**config.mk**
```make
export PLATFORM = asap7
export DESIGN_NAME = ahb_mem_port_arbiter
export DESIGN_NICKNAME = d
export VERILOG_FILES = /design/src/rtl/ahb_mem_port_arbiter_pkg.sv /design/src/rtl/ahb_arb_starve_cnt.sv /design/src/rtl/ahb_mem_port_arbiter.sv
export SDC_FILE = /design/constraint.sdc
export NUM_CORES = 1
export LEC_CHECK = 0
export BUFFER_PORTS_ARGS = -buffer_cell BUFx2_ASAP7_75t_R
export CELL_PAD_IN_SITES_DETAIL_PLACEMENT = 1
export CELL_PAD_IN_SITES_GLOBAL_PLACEMENT = 2
export CORE_MARGIN = 1.2
export CORE_UTILIZATION = 15
export CORNER = BC
export DETAILED_ROUTE_END_ITERATION = 10
export PLACE_DENSITY = 0.9
export SLEW_MARGIN = 20
export SYNTH_ARGS = -nofsm -noshare
export SYNTH_HDL_FRONTEND = slang
export SYNTH_SLANG_ARGS = --single-unit
```
**constraint.sdc**
```tcl
# times in ps, capacitances in fF
create_clock -name clk -period 480 [get_ports clk]
set_input_delay 96 -clock clk [delete_from_list [all_inputs] [get_ports clk]]
set_output_delay 96 -clock clk [all_outputs]
set_load 1 [all_outputs]
```
**src/rtl/ahb_mem_port_arbiter_pkg.sv**
```systemverilog
// Shared AHB-Lite codes and owner encodings for the fetch/LSU memory-port arbiter.
package ahb_mem_port_arbiter_pkg;

  localparam logic [1:0] HTRANS_IDLE   = 2'b00;
  localparam logic [1:0] HTRANS_NONSEQ = 2'b10;

  localparam logic HRESP_OKAY  = 1'b0;
  localparam logic HRESP_ERROR = 1'b1;

  typedef enum logic [1:0] {
    OWNER_NONE = 2'd0,
    OWNER_I    = 2'd1,
    OWNER_D    = 2'd2
  } owner_e;

  typedef enum logic {
    MST_I = 1'b0,
    MST_D = 1'b1
  } master_e;

  // NONSEQ and SEQ both carry a real transfer; IDLE and BUSY do not.
  function automatic logic is_active(input logic [1:0] htrans);
    return htrans[1];
  endfunction

endpackage

```
**src/rtl/ahb_arb_starve_cnt.sv**
```systemverilog
// Counts LSU address phases won while fetch waits; forces fetch through at STARVE_MAX.
module ahb_arb_starve_cnt
  import ahb_mem_port_arbiter_pkg::*;
#(
  parameter int STARVE_MAX = 4,
  parameter int CNT_W      = 3
) (
  input  logic             clk,
  input  logic             rst,
  input  logic             req_i,
  input  logic             acc_i,
  input  logic             acc_d,
  output logic             force_i,
  output logic [CNT_W-1:0] starve_cnt
);

  localparam logic [CNT_W-1:0] CNT_MAX = CNT_W'(STARVE_MAX);

  always_ff @(posedge clk) begin
    if (rst) begin
      starve_cnt <= '0;
    end else if (!req_i || acc_i) begin
      starve_cnt <= '0;
    end else if (acc_d && (starve_cnt != CNT_MAX)) begin
      starve_cnt <= starve_cnt + 1'b1;
    end
  end

  assign force_i = req_i && (starve_cnt == CNT_MAX);

endmodule

```
**src/rtl/ahb_mem_port_arbiter.sv**
```systemverilog
// Two-master (fetch, LSU) to one-slave AHB-Lite arbiter with zero added latency.
// Address-phase grant and data-phase ownership are tracked separately so pipelining is preserved.
module ahb_mem_port_arbiter
  import ahb_mem_port_arbiter_pkg::*;
#(
  parameter int AW         = 32,
  parameter int DW         = 32,
  parameter int STARVE_MAX = 4,
  parameter int CNT_W      = 3
) (
  input  logic          clk,
  input  logic          rst,

  input  logic [AW-1:0] i_haddr,
  input  logic [1:0]    i_htrans,
  input  logic [2:0]    i_hsize,
  input  logic [2:0]    i_hburst,
  input  logic [3:0]    i_hprot,
  output logic [DW-1:0] i_hrdata,
  output logic          i_hready,
  output logic          i_hresp,

  input  logic [AW-1:0] d_haddr,
  input  logic [1:0]    d_htrans,
  input  logic          d_hwrite,
  input  logic [2:0]    d_hsize,
  input  logic [2:0]    d_hburst,
  input  logic [3:0]    d_hprot,
  input  logic [DW-1:0] d_hwdata,
  output logic [DW-1:0] d_hrdata,
  output logic          d_hready,
  output logic          d_hresp,

  output logic [AW-1:0] m_haddr,
  output logic [1:0]    m_htrans,
  output logic          m_hwrite,
  output logic [2:0]    m_hsize,
  output logic [2:0]    m_hburst,
  output logic [3:0]    m_hprot,
  output logic [DW-1:0] m_hwdata,
  input  logic [DW-1:0] m_hrdata,
  input  logic          m_hready,
  input  logic          m_hresp,
  output logic          m_hmaster
);

  logic       req_i;
  logic       req_d;
  master_e    gnt;
  master_e    park_q;
  logic       lock_q;
  owner_e     dp_owner;
  logic       gnt_i;
  logic       gnt_d;
  logic       gnt_act;
  logic       acc_i;
  logic       acc_d;
  logic       force_i;
  logic [CNT_W-1:0] starve_cnt;

  assign req_i = is_active(i_htrans);
  assign req_d = is_active(d_htrans);

  ahb_arb_starve_cnt #(
    .STARVE_MAX (STARVE_MAX),
    .CNT_W      (CNT_W)
  ) u_starve (
    .clk        (clk),
    .rst        (rst),
    .req_i      (req_i),
    .acc_i      (acc_i),
    .acc_d      (acc_d),
    .force_i    (force_i),
    .starve_cnt (starve_cnt)
  );

  // A stalled address phase keeps its grant; otherwise LSU wins unless fetch is starved.
  always_comb begin
    gnt = park_q;
    if (lock_q) begin
      gnt = park_q;
    end else if (req_i && (force_i || !req_d)) begin
      gnt = MST_I;
    end else if (req_d) begin
      gnt = MST_D;
    end
  end

  assign gnt_i   = (gnt == MST_I);
  assign gnt_d   = (gnt == MST_D);
  assign gnt_act = gnt_d ? req_d : req_i;
  assign acc_i   = gnt_i & req_i & m_hready;
  assign acc_d   = gnt_d & req_d & m_hready;

  assign m_hmaster = gnt_d;
  assign m_haddr   = gnt_d ? d_haddr  : i_haddr;
  assign m_hsize   = gnt_d ? d_hsize  : i_hsize;
  assign m_hburst  = gnt_d ? d_hburst : i_hburst;
  assign m_hprot   = gnt_d ? d_hprot  : i_hprot;
  assign m_htrans  = gnt_act ? (gnt_d ? d_htrans : i_htrans) : HTRANS_IDLE;
  assign m_hwrite  = d_hwrite & gnt_d;
  assign m_hwdata  = (dp_owner == OWNER_D) ? d_hwdata : '0;

  always_ff @(posedge clk) begin
    if (rst) begin
      park_q   <= MST_I;
      lock_q   <= 1'b0;
      dp_owner <= OWNER_NONE;
    end else begin
      park_q <= gnt;
      lock_q <= m_hready ? 1'b0 : (lock_q | gnt_act);
      if (m_hready) begin
        if (!gnt_act) begin
          dp_owner <= OWNER_NONE;
        end else if (gnt_d) begin
          dp_owner <= OWNER_D;
        end else begin
          dp_owner <= OWNER_I;
        end
      end
    end
  end

  // A master that owns the data phase but also loses a new request must stall on both.
  always_comb begin
    if (dp_owner == OWNER_I) begin
      i_hready = m_hready & (~req_i | gnt_i);
    end else if (req_i) begin
      i_hready = gnt_i & m_hready;
    end else begin
      i_hready = 1'b1;
    end

    if (dp_owner == OWNER_D) begin
      d_hready = m_hready & (~req_d | gnt_d);
    end else if (req_d) begin
      d_hready = gnt_d & m_hready;
    end else begin
      d_hready = 1'b1;
    end
  end

  assign i_hrdata = (dp_owner == OWNER_I) ? m_hrdata : '0;
  assign d_hrdata = (dp_owner == OWNER_D) ? m_hrdata : '0;
  assign i_hresp  = (dp_owner == OWNER_I) ? m_hresp : HRESP_OKAY;
  assign d_hresp  = (dp_owner == OWNER_D) ? m_hresp : HRESP_OKAY;

endmodule
```
==> run summary, run 1 <==
DIE AREA - 245 um^2
register area share after synthesis - 7.76%
Fin Setup TNS - 0 ps
Max Clock Freq - 2.73 GHz
max-cap violation count - 0
outcome - complete, no violations
CP peak stage delay - 36 ps
Nets - 705
Cell Count, Final, Fillers Out - 643
Final min period - 367 ps
GRT Resource Usage Total - 6.88%
cts repair resizes - 0
P&R area growth vs syn - 84.5%
CORE AREA - 171 um^2
highest layer used for signal routing - M5
global-route wire length before repair - 2170 um
TritonCTS Sinks - 7
IO Count - 303
largest net degree at the start of global routing - 68
clk_skew - 0.696 ps
H-tree depth - 1
die width - 15.6 um
most common cell after layout, fill and taps aside - BUFx2
die height - 15.6 um
CTS Buf Count - 3
Mean Syn Cell Area - 0.0963 um^2
M3 wire length - 561 um
crit-path cells - BUFx2 -> NAND2x2 -> AO31x2 -> BUFx3 -> AND3x1 -> AO21x1 -> BUFx2
overall routed net length - 1480 um
Synth Register Bits - 7
mapped cell area - 26.3 um^2
most used cell, CP - BUFx2
Setup violations, final - 0
grt ovf - 0
VDD IR-drop max - 0.950 mV
Cells after Synth - 273
class of the worst hold path - reg2reg
postcts setup bufs - 0
Buffers on Ports - 302
Post-DP HPWL - 1260 um
total nets after synthesis - 430
DRT M2 WL - 523 um
vias per inst - 6.16
Slew Limit Fails - 0
Crit. End Element - output pin
PD cells - 3630 nW/um^2
Worst Path Required - 384 ps
vias in the first global route - 3,963
clock buffer depth - 2
crit start category - input pin
Vias - 3,963
Synth cell types - 26
commonest cells after routing, fill and taps aside - BUFx2 (303), AND3x1 (144), AO21x1 (29)
crit path max fanout - 48
drt first pass iters - 4
Placed Cells incl. Taps - 639
ant diodes - 0
cell leakage power - 31.5 nW
worst slew pin tran - 178 ps
CTS tree - done
slew margin rel. - 44.2%
CP max stage cell - BUFx3
RSZ-0062 raised after global routing - false
Final Hold Vio Count - 0
DR WL M4 - 283 um
CTS Hold Bufs - 0
# rows - 48
Reg clk slew, reported paths - 10 ps
Setup CP Type - in2out
period utilisation layout - 76.4%
Min Hold Slack - 62.7 ps
RePlAce Congestion - 0.556
CTS root buf - BUFx4
DRT antenna net count - 0
arrival time of the worst setup path - 271 ps
Util after Layout - 28.4%
DR DRC count - 0
Starting DRT DRC Count - 98
clock latency on the worst-skew pair - 35 ps
Starting Density - 15.4%
share of cells above drive strength 1 - 63.3%
WL/cell - 2.30 um
Yosys warning count - 1
-- layout make-up --
| cell class | instances | area [um^2] |
|---|---|---|
| inverters | 8 | 0.350 |
| well taps | 96 | 2.80 |
| multi-input cells | 221 | 20.5 |
| clock buffers | 4 | 0.379 |
| flip-flops and latches | 7 | 2.04 |
| fillers | 1107 | 122 |
| repair buffers | 307 | 22.5 |
-- synth_stat cells, drive strengths merged --
| master | count | area (um^2) |
|---|---|---|
| XNOR2 | 1 | 0.160 |
| OAI22 | 1 | 0.146 |
| AO221 | 1 | 0.146 |
| AOI211 | 2 | 0.350 |
| OR3 | 1 | 0.0875 |
| AO21 | 49 | 4.58 |
| AO31 | 1 | 0.233 |
| OR2 | 1 | 0.0875 |
| OA21 | 2 | 0.204 |
| INV | 8 | 0.350 |
| OR4 | 1 | 0.102 |
| AND2 | 7 | 0.612 |
| AND3 | 144 | 12.6 |
| XOR2 | 1 | 0.160 |
| BUF | 37 | 3.43 |
| AO22 | 1 | 0.131 |
| AOI21 | 1 | 0.117 |
| AND4 | 2 | 0.204 |
| NOR2 | 1 | 0.0875 |
| NAND2 | 4 | 0.467 |
| DFFHQN | 7 | 2.04 |
-- logic make-up (layout without fill, tap and decap cells) --
family,Yosys count,in the layout,share of synthesized area [%]
flops,7,7,7.76
xor+xnor,2,2,1.22
compound gates,58,58,22.5
buf+inv,45,319,14.4
simple gates,161,161,54.2
-- worst max-delay path, delay by kind of cell --
kind	cells	cell delay, ps
buf+inv	3	71
simple gates	2	43
compound gates	2	37
-- power by group --
group          internal (mW)  switching [mW]  leakage, nW  total [mW]
combinational         0.0727          0.0532         30.1       0.126
sequential            0.0230        0.000879         1.14      0.0239
clock                 0.0175         0.00858        0.272      0.0261
-- sequential cells by signal (all words and copies together), names as in the netlist --
name,cells
park_q,1
dp_owner,2
u_starve.starve_cnt,3
lock_q,1
-- path summary, 6_finish.rpt --
path,startpoint,end,slack (ps),cells after the start
max,d_htrans[1],m_haddr[6],113,7
min,u_starve.starve_cnt[2],u_starve.starve_cnt[2],63,2
max reg2reg,lock_q,dp_owner[0],297,5
min reg2reg,u_starve.starve_cnt[2],u_starve.starve_cnt[2],63,2
-- stage by stage --
stage               cell area [um^2]  worst slack, ps  power (mW)
floorplan                       26.3              176      0.0936
global route                    48.5              110       0.183
detailed placement              48.1              122       0.151
finish                          48.5              113       0.176
global placement                48.1              124       0.149
CTS                             48.5              121       0.177
-- layer usage --
metal / vias up / track usage, %
M5: 0 / 2.99
M7: - / 0
M2: 1941 / 13.8
M4: 105 / 6.03
M6: 0 / 0
M3: 380 / 11.4
M1: 1537 / -
Power figures use the tool's default switching activity.
==> inputs of run 2 (changes only) <==
- CORE_UTILIZATION: 15 -> 14
- PLACE_DENSITY: 0.9 -> 0.85
- clock period: 480 -> 379 ps (I/O delays scaled with it)
==> run summary, run 2 (same netlist as run 1, synthesis figures left out) <==
PD cells - 4540 nW/um^2 (+25%)
post-route setup slack - 58.3 ps (-54.9 ps)
setup slack, reg-to-reg - 190 ps (-107 ps)
Fillers - 1,149 (+3.8%)
commonest cells after routing, fill and taps aside - BUFx2 (303), AND3x1 (144), AO21x1 (29)
VDD IR-drop max - 1.25 mV (+32%)
most common cell after layout, fill and taps aside - BUFx2
ant diodes - 0 (unchanged)
Worst Path Required - 303 ps (-81 ps)
Final Hold Vio Count - 0 (unchanged)
arrival time of the worst setup path - 245 ps (-26 ps)
Setup CP Type - in2out
clock buffer depth - 2 (unchanged)
H-tree depth - 1 (unchanged)
clk_skew - 0.715 ps (+0.0188 ps)
CORE AREA - 184 um^2 (+7.6%)
Nets - 708 (+0.43%)
overall routed net length - 1470 um (-0.41%)
DR DRC count - 0 (unchanged)
GRT Resource Usage Total - 6.47% (-0.41 points)
Post-DP HPWL - 1290 um (+2.1%)
slew margin rel. - 42.7% (-1.6 points)
CTS Buf Count - 3 (unchanged)
die width - 16.1 um (+3.0%)
Top reg by flops - u_starve.starve_cnt
global-route wire length before repair - 2190 um (+0.83%)
Final min period - 321 ps
Util after Layout - 26.6% (-1.8 points)
postcts setup bufs - 0 (unchanged)
placed instance area - 48.6 um^2 (+0.91%)
RePlAce Congestion - 0.558 (+0.22%)
P&R area growth vs syn - 86.1%
IO Count - 303 (unchanged)
Starting DRT DRC Count - 71 (-28%)
Crit. End Element - output pin
Buffers on Ports - 302 (unchanged)
crit path max fanout - 28 (-42%)
CTS tree - done
cts repair resizes - 0 (unchanged)
Slew Limit Fails - 0 (unchanged)
vias per inst - 5.92 (-4.0%)
Design Area, Final - 48.9 um^2 (+0.90%)
# rows - 50 (+4.2%)
max-cap violation count - 0 (unchanged)
drt first pass iters - 4 (unchanged)
outcome - complete, no violations
CTS Hold Bufs - 0 (unchanged)
sequential cell area - 2.04 um^2 (unchanged)
Starting Density - 14.3% (-1.1 points)
Max Clock Freq - 3.12 GHz
class of the worst hold path - in2reg
CTS root buf - BUFx4
largest net degree at the start of global routing - 68 (unchanged)
Place WS - 61.4 ps (-60.1 ps)
clock latency on the worst-skew pair - 34 ps (about the same)
area of the multi-input gates - 20.5 um^2 (unchanged)
TritonCTS Sinks - 7 (unchanged)
grt ovf - 0 (unchanged)
Reg clk slew, reported paths - 9 ps (about the same)
max reg flops - 3 (unchanged)
cell leakage power - 31.8 nW (+1.0%)
die height - 16.1 um (+3.0%)
DRT antenna net count - 0 (unchanged)
crit start category - input pin
worst slew pin tran - 183 ps (+5.03 ps)
Fin Setup TNS - 0 ps (unchanged)
RSZ-0062 raised after global routing - false
period utilisation layout - 84.6%
Setup violations, final - 0 (unchanged)
WL/cell - 2.27 um (-1.5%)
DIE AREA - 259 um^2 (+6.0%)
share of cells above drive strength 1 - 63.5% (+0.20 points)
vias in the first global route - 4,098 (+3.4%)
biggest regs - u_starve.starve_cnt x3, dp_owner x2
Vias - 3,846 (-3.0%)
## run 2: worst paths after layout
check	endpoint	cells after the start	start
hold / removal	dp_owner[1]	2	rst
setup / recovery	m_haddr[14]	7	d_htrans[1]
setup reg to reg	park_q	5	u_starve.starve_cnt[0]
hold reg to reg	u_starve.starve_cnt[2]	2	u_starve.starve_cnt[2]
## run 2: per-layer routing
| layer | up-vias | GRT usage, % | wire length, um |
|---|---|---|---|
| M7 | - | 0 | 0 |
| M6 | 0 | 0 | 0 |
| M5 | 0 | 3.47 | 130 |
| M4 | 127 | 5.94 | 276 |
| M3 | 350 | 11.3 | 579 |
| M2 | 1826 | 11.6 | 486 |
| M1 | 1543 | - | - |
## run 2: report_power, final
part / internal [mW] / switching [mW] / total, mW
Combinational: 0.0927 / 0.0673 / 0.160
Sequential: 0.0292 / 0.00108 / 0.0303
Clock: 0.0221 / 0.00982 / 0.0319
## run 2: worst max-delay path, stage by stage
cell and delay (ps):
BUFx2 20, NAND2x2 15, AO31x2 47, NAND2x2 10, BUFx3 27, AO21x2 26
BUFx2 14
## run 2: through the flow
step | hold slack, ps | power [mW] | instances
floorplan | 60.5 | 0.119 | 273
detailed placement | 61.9 | 0.193 | 646
global route | 50.2 | 0.232 | 650
CTS | 49.5 | 0.225 | 650
finish | 50.0 | 0.222 | 650
global placement | 61.6 | 0.191 | 646
## run 2: area by class of cell
class                           instances  share of cell area [%]
Timing Repair Buffer                  310                    46.5
Sequential cell                         7                    4.17
Clock buffer                            4                   0.775
Tap cell                              100                    5.96
Inverter                                8                   0.715
Multi-Input combinational cell        221                    41.8
==> inputs of run 3 (changes only) <==
- ABC_AREA: unset -> 1
- PLACE_DENSITY: 0.85 -> 0.82
- clock period: 379 -> 310 ps (I/O delays scaled with it)
==> run summary, run 3 <==
Fin Setup TNS - 0 ps (unchanged)
Synth area leader - AND3x1
WP buf/inv - 2 (-1)
leading register cell type out of synthesis - DFFHQNx1
crit-path cells - NAND3x1 -> AOI21x1 -> BUFx3 -> OA21x2 -> AO21x2 -> BUFx2
cts repair resizes - 0 (unchanged)
RePlAce Congestion - 0.552 (-0.95%)
asr flop ratio synth - 0% (unchanged)
DRT antenna net count - 0 (unchanged)
DR DRC count - 0 (unchanged)
Yosys warning count - 1 (unchanged)
WL/cell - 2.36 um (+3.9%)
biggest regs - u_starve.starve_cnt x3, dp_owner x2
CP max stage cell - DFFHQNx1
arrival time of the worst setup path - 240 ps (-5 ps)
Util after Layout - 26.2% (-0.43 points)
share of cells above drive strength 1 - 66.9% (+3.5 points)
PD cells - 6350 nW/um^2 (+40%)
RSZ-0062 raised after global routing - false
global-route wire length before repair - 2200 um (+0.46%)
Starting DRT DRC Count - 55 (-23%)
vias per inst - 5.93 (+0.30%)
cells taking the most area after synthesis - AND3x1 (32%), OA21x2 (16%), AO21x1 (12%)
# rows - 51 (+2.0%)
Post-DP HPWL - 1340 um (+3.9%)
clk_skew - 0.705 ps (-0.00908 ps)
Slew Limit Fails - 0 (unchanged)
CTS Buf Count - 3 (unchanged)
Place WS - 31.6 ps (-29.8 ps)
Mean Syn Cell Area - 0.0971 um^2 (+0.89%)
post-route setup slack - 8.34 ps (-50.0 ps)
period utilisation layout - 97.3%
register area share after synthesis - 7.45% (-0.31 points)
Design Power - 0.319 mW (+44%)
top post-synthesis cells by count - AND3x1 (100), OA21x2 (42), AO21x1 (38)
VDD IR-drop max - 1.04 mV (-17%)
grt ovf - 0 (unchanged)
total nets after synthesis - 439 (+2.1%)
P&R area growth vs syn - 83.5%
Synth Register Bits - 7 (unchanged)
die width - 16.4 um (+1.8%)
CORE AREA - 192 um^2 (+4.4%)
H-tree depth - 1 (unchanged)
Worst Path Required - 248 ps (-55 ps)
vias in the first global route - 4,028 (-1.7%)
crit path max fanout - 45 (+61%)
clock buffer depth - 2 (unchanged)
overall routed net length - 1550 um (+5.2%)
cell leakage power - 31.5 nW (-1.2%)
Setup violations, final - 0 (unchanged)
DIE AREA - 269 um^2 (+3.6%)
CTS root buf - BUFx4
Final min period - 302 ps
die height - 16.4 um (+1.8%)
ant diodes - 0 (unchanged)
CTS Hold Bufs - 0 (unchanged)
postcts setup bufs - 0 (unchanged)
class of the worst hold path - in2reg
max-cap violation count - 0 (unchanged)
Max Clock Freq - 3.31 GHz
Reg clk slew, reported paths - 10 ps (about the same)
Fillers - 1,196 (+4.1%)
area share of the largest cell type after synthesis - 31.9% (-16 points)
mapped cell area - 27.4 um^2 (+4.2%)
slew margin rel. - 68.2% (+26 points)
Buffers on Ports - 302 (unchanged)
Cells after Synth - 282 (+3.3%)
TritonCTS Sinks - 7 (unchanged)
Vias - 3,905 (+1.5%)
drt first pass iters - 4 (unchanged)
most common cell after layout, fill and taps aside - BUFx2
Crit. End Element - output pin
CP top delay family - compound AO/OA/AOI/OAI gates
Nets - 714 (+0.85%)
outcome - complete, no violations
IO Count - 303 (unchanged)
GRT Resource Usage Total - 6.41% (-0.061 points)
Setup CP Type - reg2out
worst slew pin tran - 102 ps (-81.7 ps)
clock latency on the worst-skew pair - 35 ps (about the same)
Top reg by flops - u_starve.starve_cnt
Synth cell types - 24 (-7.7%)
Final Hold Vio Count - 0 (unchanged)
crit start category - flop
commonest cells after routing, fill and taps aside - BUFx2 (303), AND3x1 (100), OA21x2 (42)
largest net degree at the start of global routing - 68 (unchanged)
Starting Density - 14.3% (-0.029 points)
CTS tree - done
CP peak stage delay - 52 ps (+5 ps)
setup slack, reg-to-reg - 122 ps (-68 ps)
count leader, synth - AND3x1
max reg flops - 3 (unchanged)
## run 3: cell types whose count changed after synthesis, moves of 3 or more
cell,change
AND3x1,-44
BUFx4f,+4
AOI21x1,+3
NOR2x1,+10
OA21x2,+40
AND2x2,-5
NAND3x1,+3
OAI21x1,+5
AO21x2,-13
AO21x1,+9
NAND2x1,+3
## run 3: layer usage
metal	GRT usage, %	share of wire, %	wire length [um]	up-vias
M1	-	-	-	1548
M2	11.5	33	517	1880
M3	11.6	39	602	370
M4	6.12	21	323	107
M5	2.49	6.8	106	0
M6	0	0	0	0
M7	0	0	0	-
## run 3: worst register-to-register path, stage delays in order (launching register included)
cell and delay, ps:
DFFHQNx1 52, NAND3x1 23, AOI21x1 14, BUFx3 36
OAI21x1 25, NAND3x1 18, NOR2x1 11
## run 3: where the power goes
| group | leakage, nW | total, mW | internal [mW] | switching, mW |
|---|---|---|---|---|
| combinational | 30.0 | 0.241 | 0.135 | 0.106 |
| sequential | 1.14 | 0.0372 | 0.0360 | 0.00122 |
| clock | 0.272 | 0.0411 | 0.0271 | 0.0140 |
| total | 31.5 | 0.319 | 0.198 | 0.121 |
## run 3: stage by stage
| step | hold WS (ps) | instances | cell area (um^2) |
|---|---|---|---|
| 3_3_place_gp | 55.4 | 654 | 49.9 |
| 4_1_cts | 42.7 | 658 | 50.3 |
| 5_1_grt | 43.1 | 658 | 50.3 |
| 2_1_floorplan | 54.1 | 282 | 27.4 |
| 6_report | 42.5 | 658 | 50.3 |
| 3_5_place_dp | 55.8 | 654 | 49.9 |
## run 3: cells by family after synthesis
logic type             share of synthesized area [%]
buffers and inverters                           14.5
XOR/XNOR                                        1.76
AO/OA/AOI/OAI                                   35.2
flip-flops                                      7.45
AND/OR/NAND/NOR                                 41.1
## run 3: path summary, 6_finish.rpt
check                                             from                      to  cells past startpoint
worst min register to register                  lock_q                  lock_q                      2
worst min-delay path                               rst                  lock_q                      2
worst max-delay path            u_starve.starve_cnt[1]             m_haddr[28]                      6
worst max register to register  u_starve.starve_cnt[1]  u_starve.starve_cnt[2]                      6
## run 3: area by class of cell
| class | count | area (um^2) | area share, % |
|---|---|---|---|
| Multi-Input combinational cell | 225 | 21.4 | 42.5 |
| Sequential cell | 7 | 2.04 | 4.06 |
| Tap cell | 102 | 2.97 | 5.92 |
| Timing Repair Buffer | 310 | 23.0 | 45.8 |
| Inverter | 10 | 0.481 | 0.957 |
| Clock buffer | 4 | 0.379 | 0.754 |
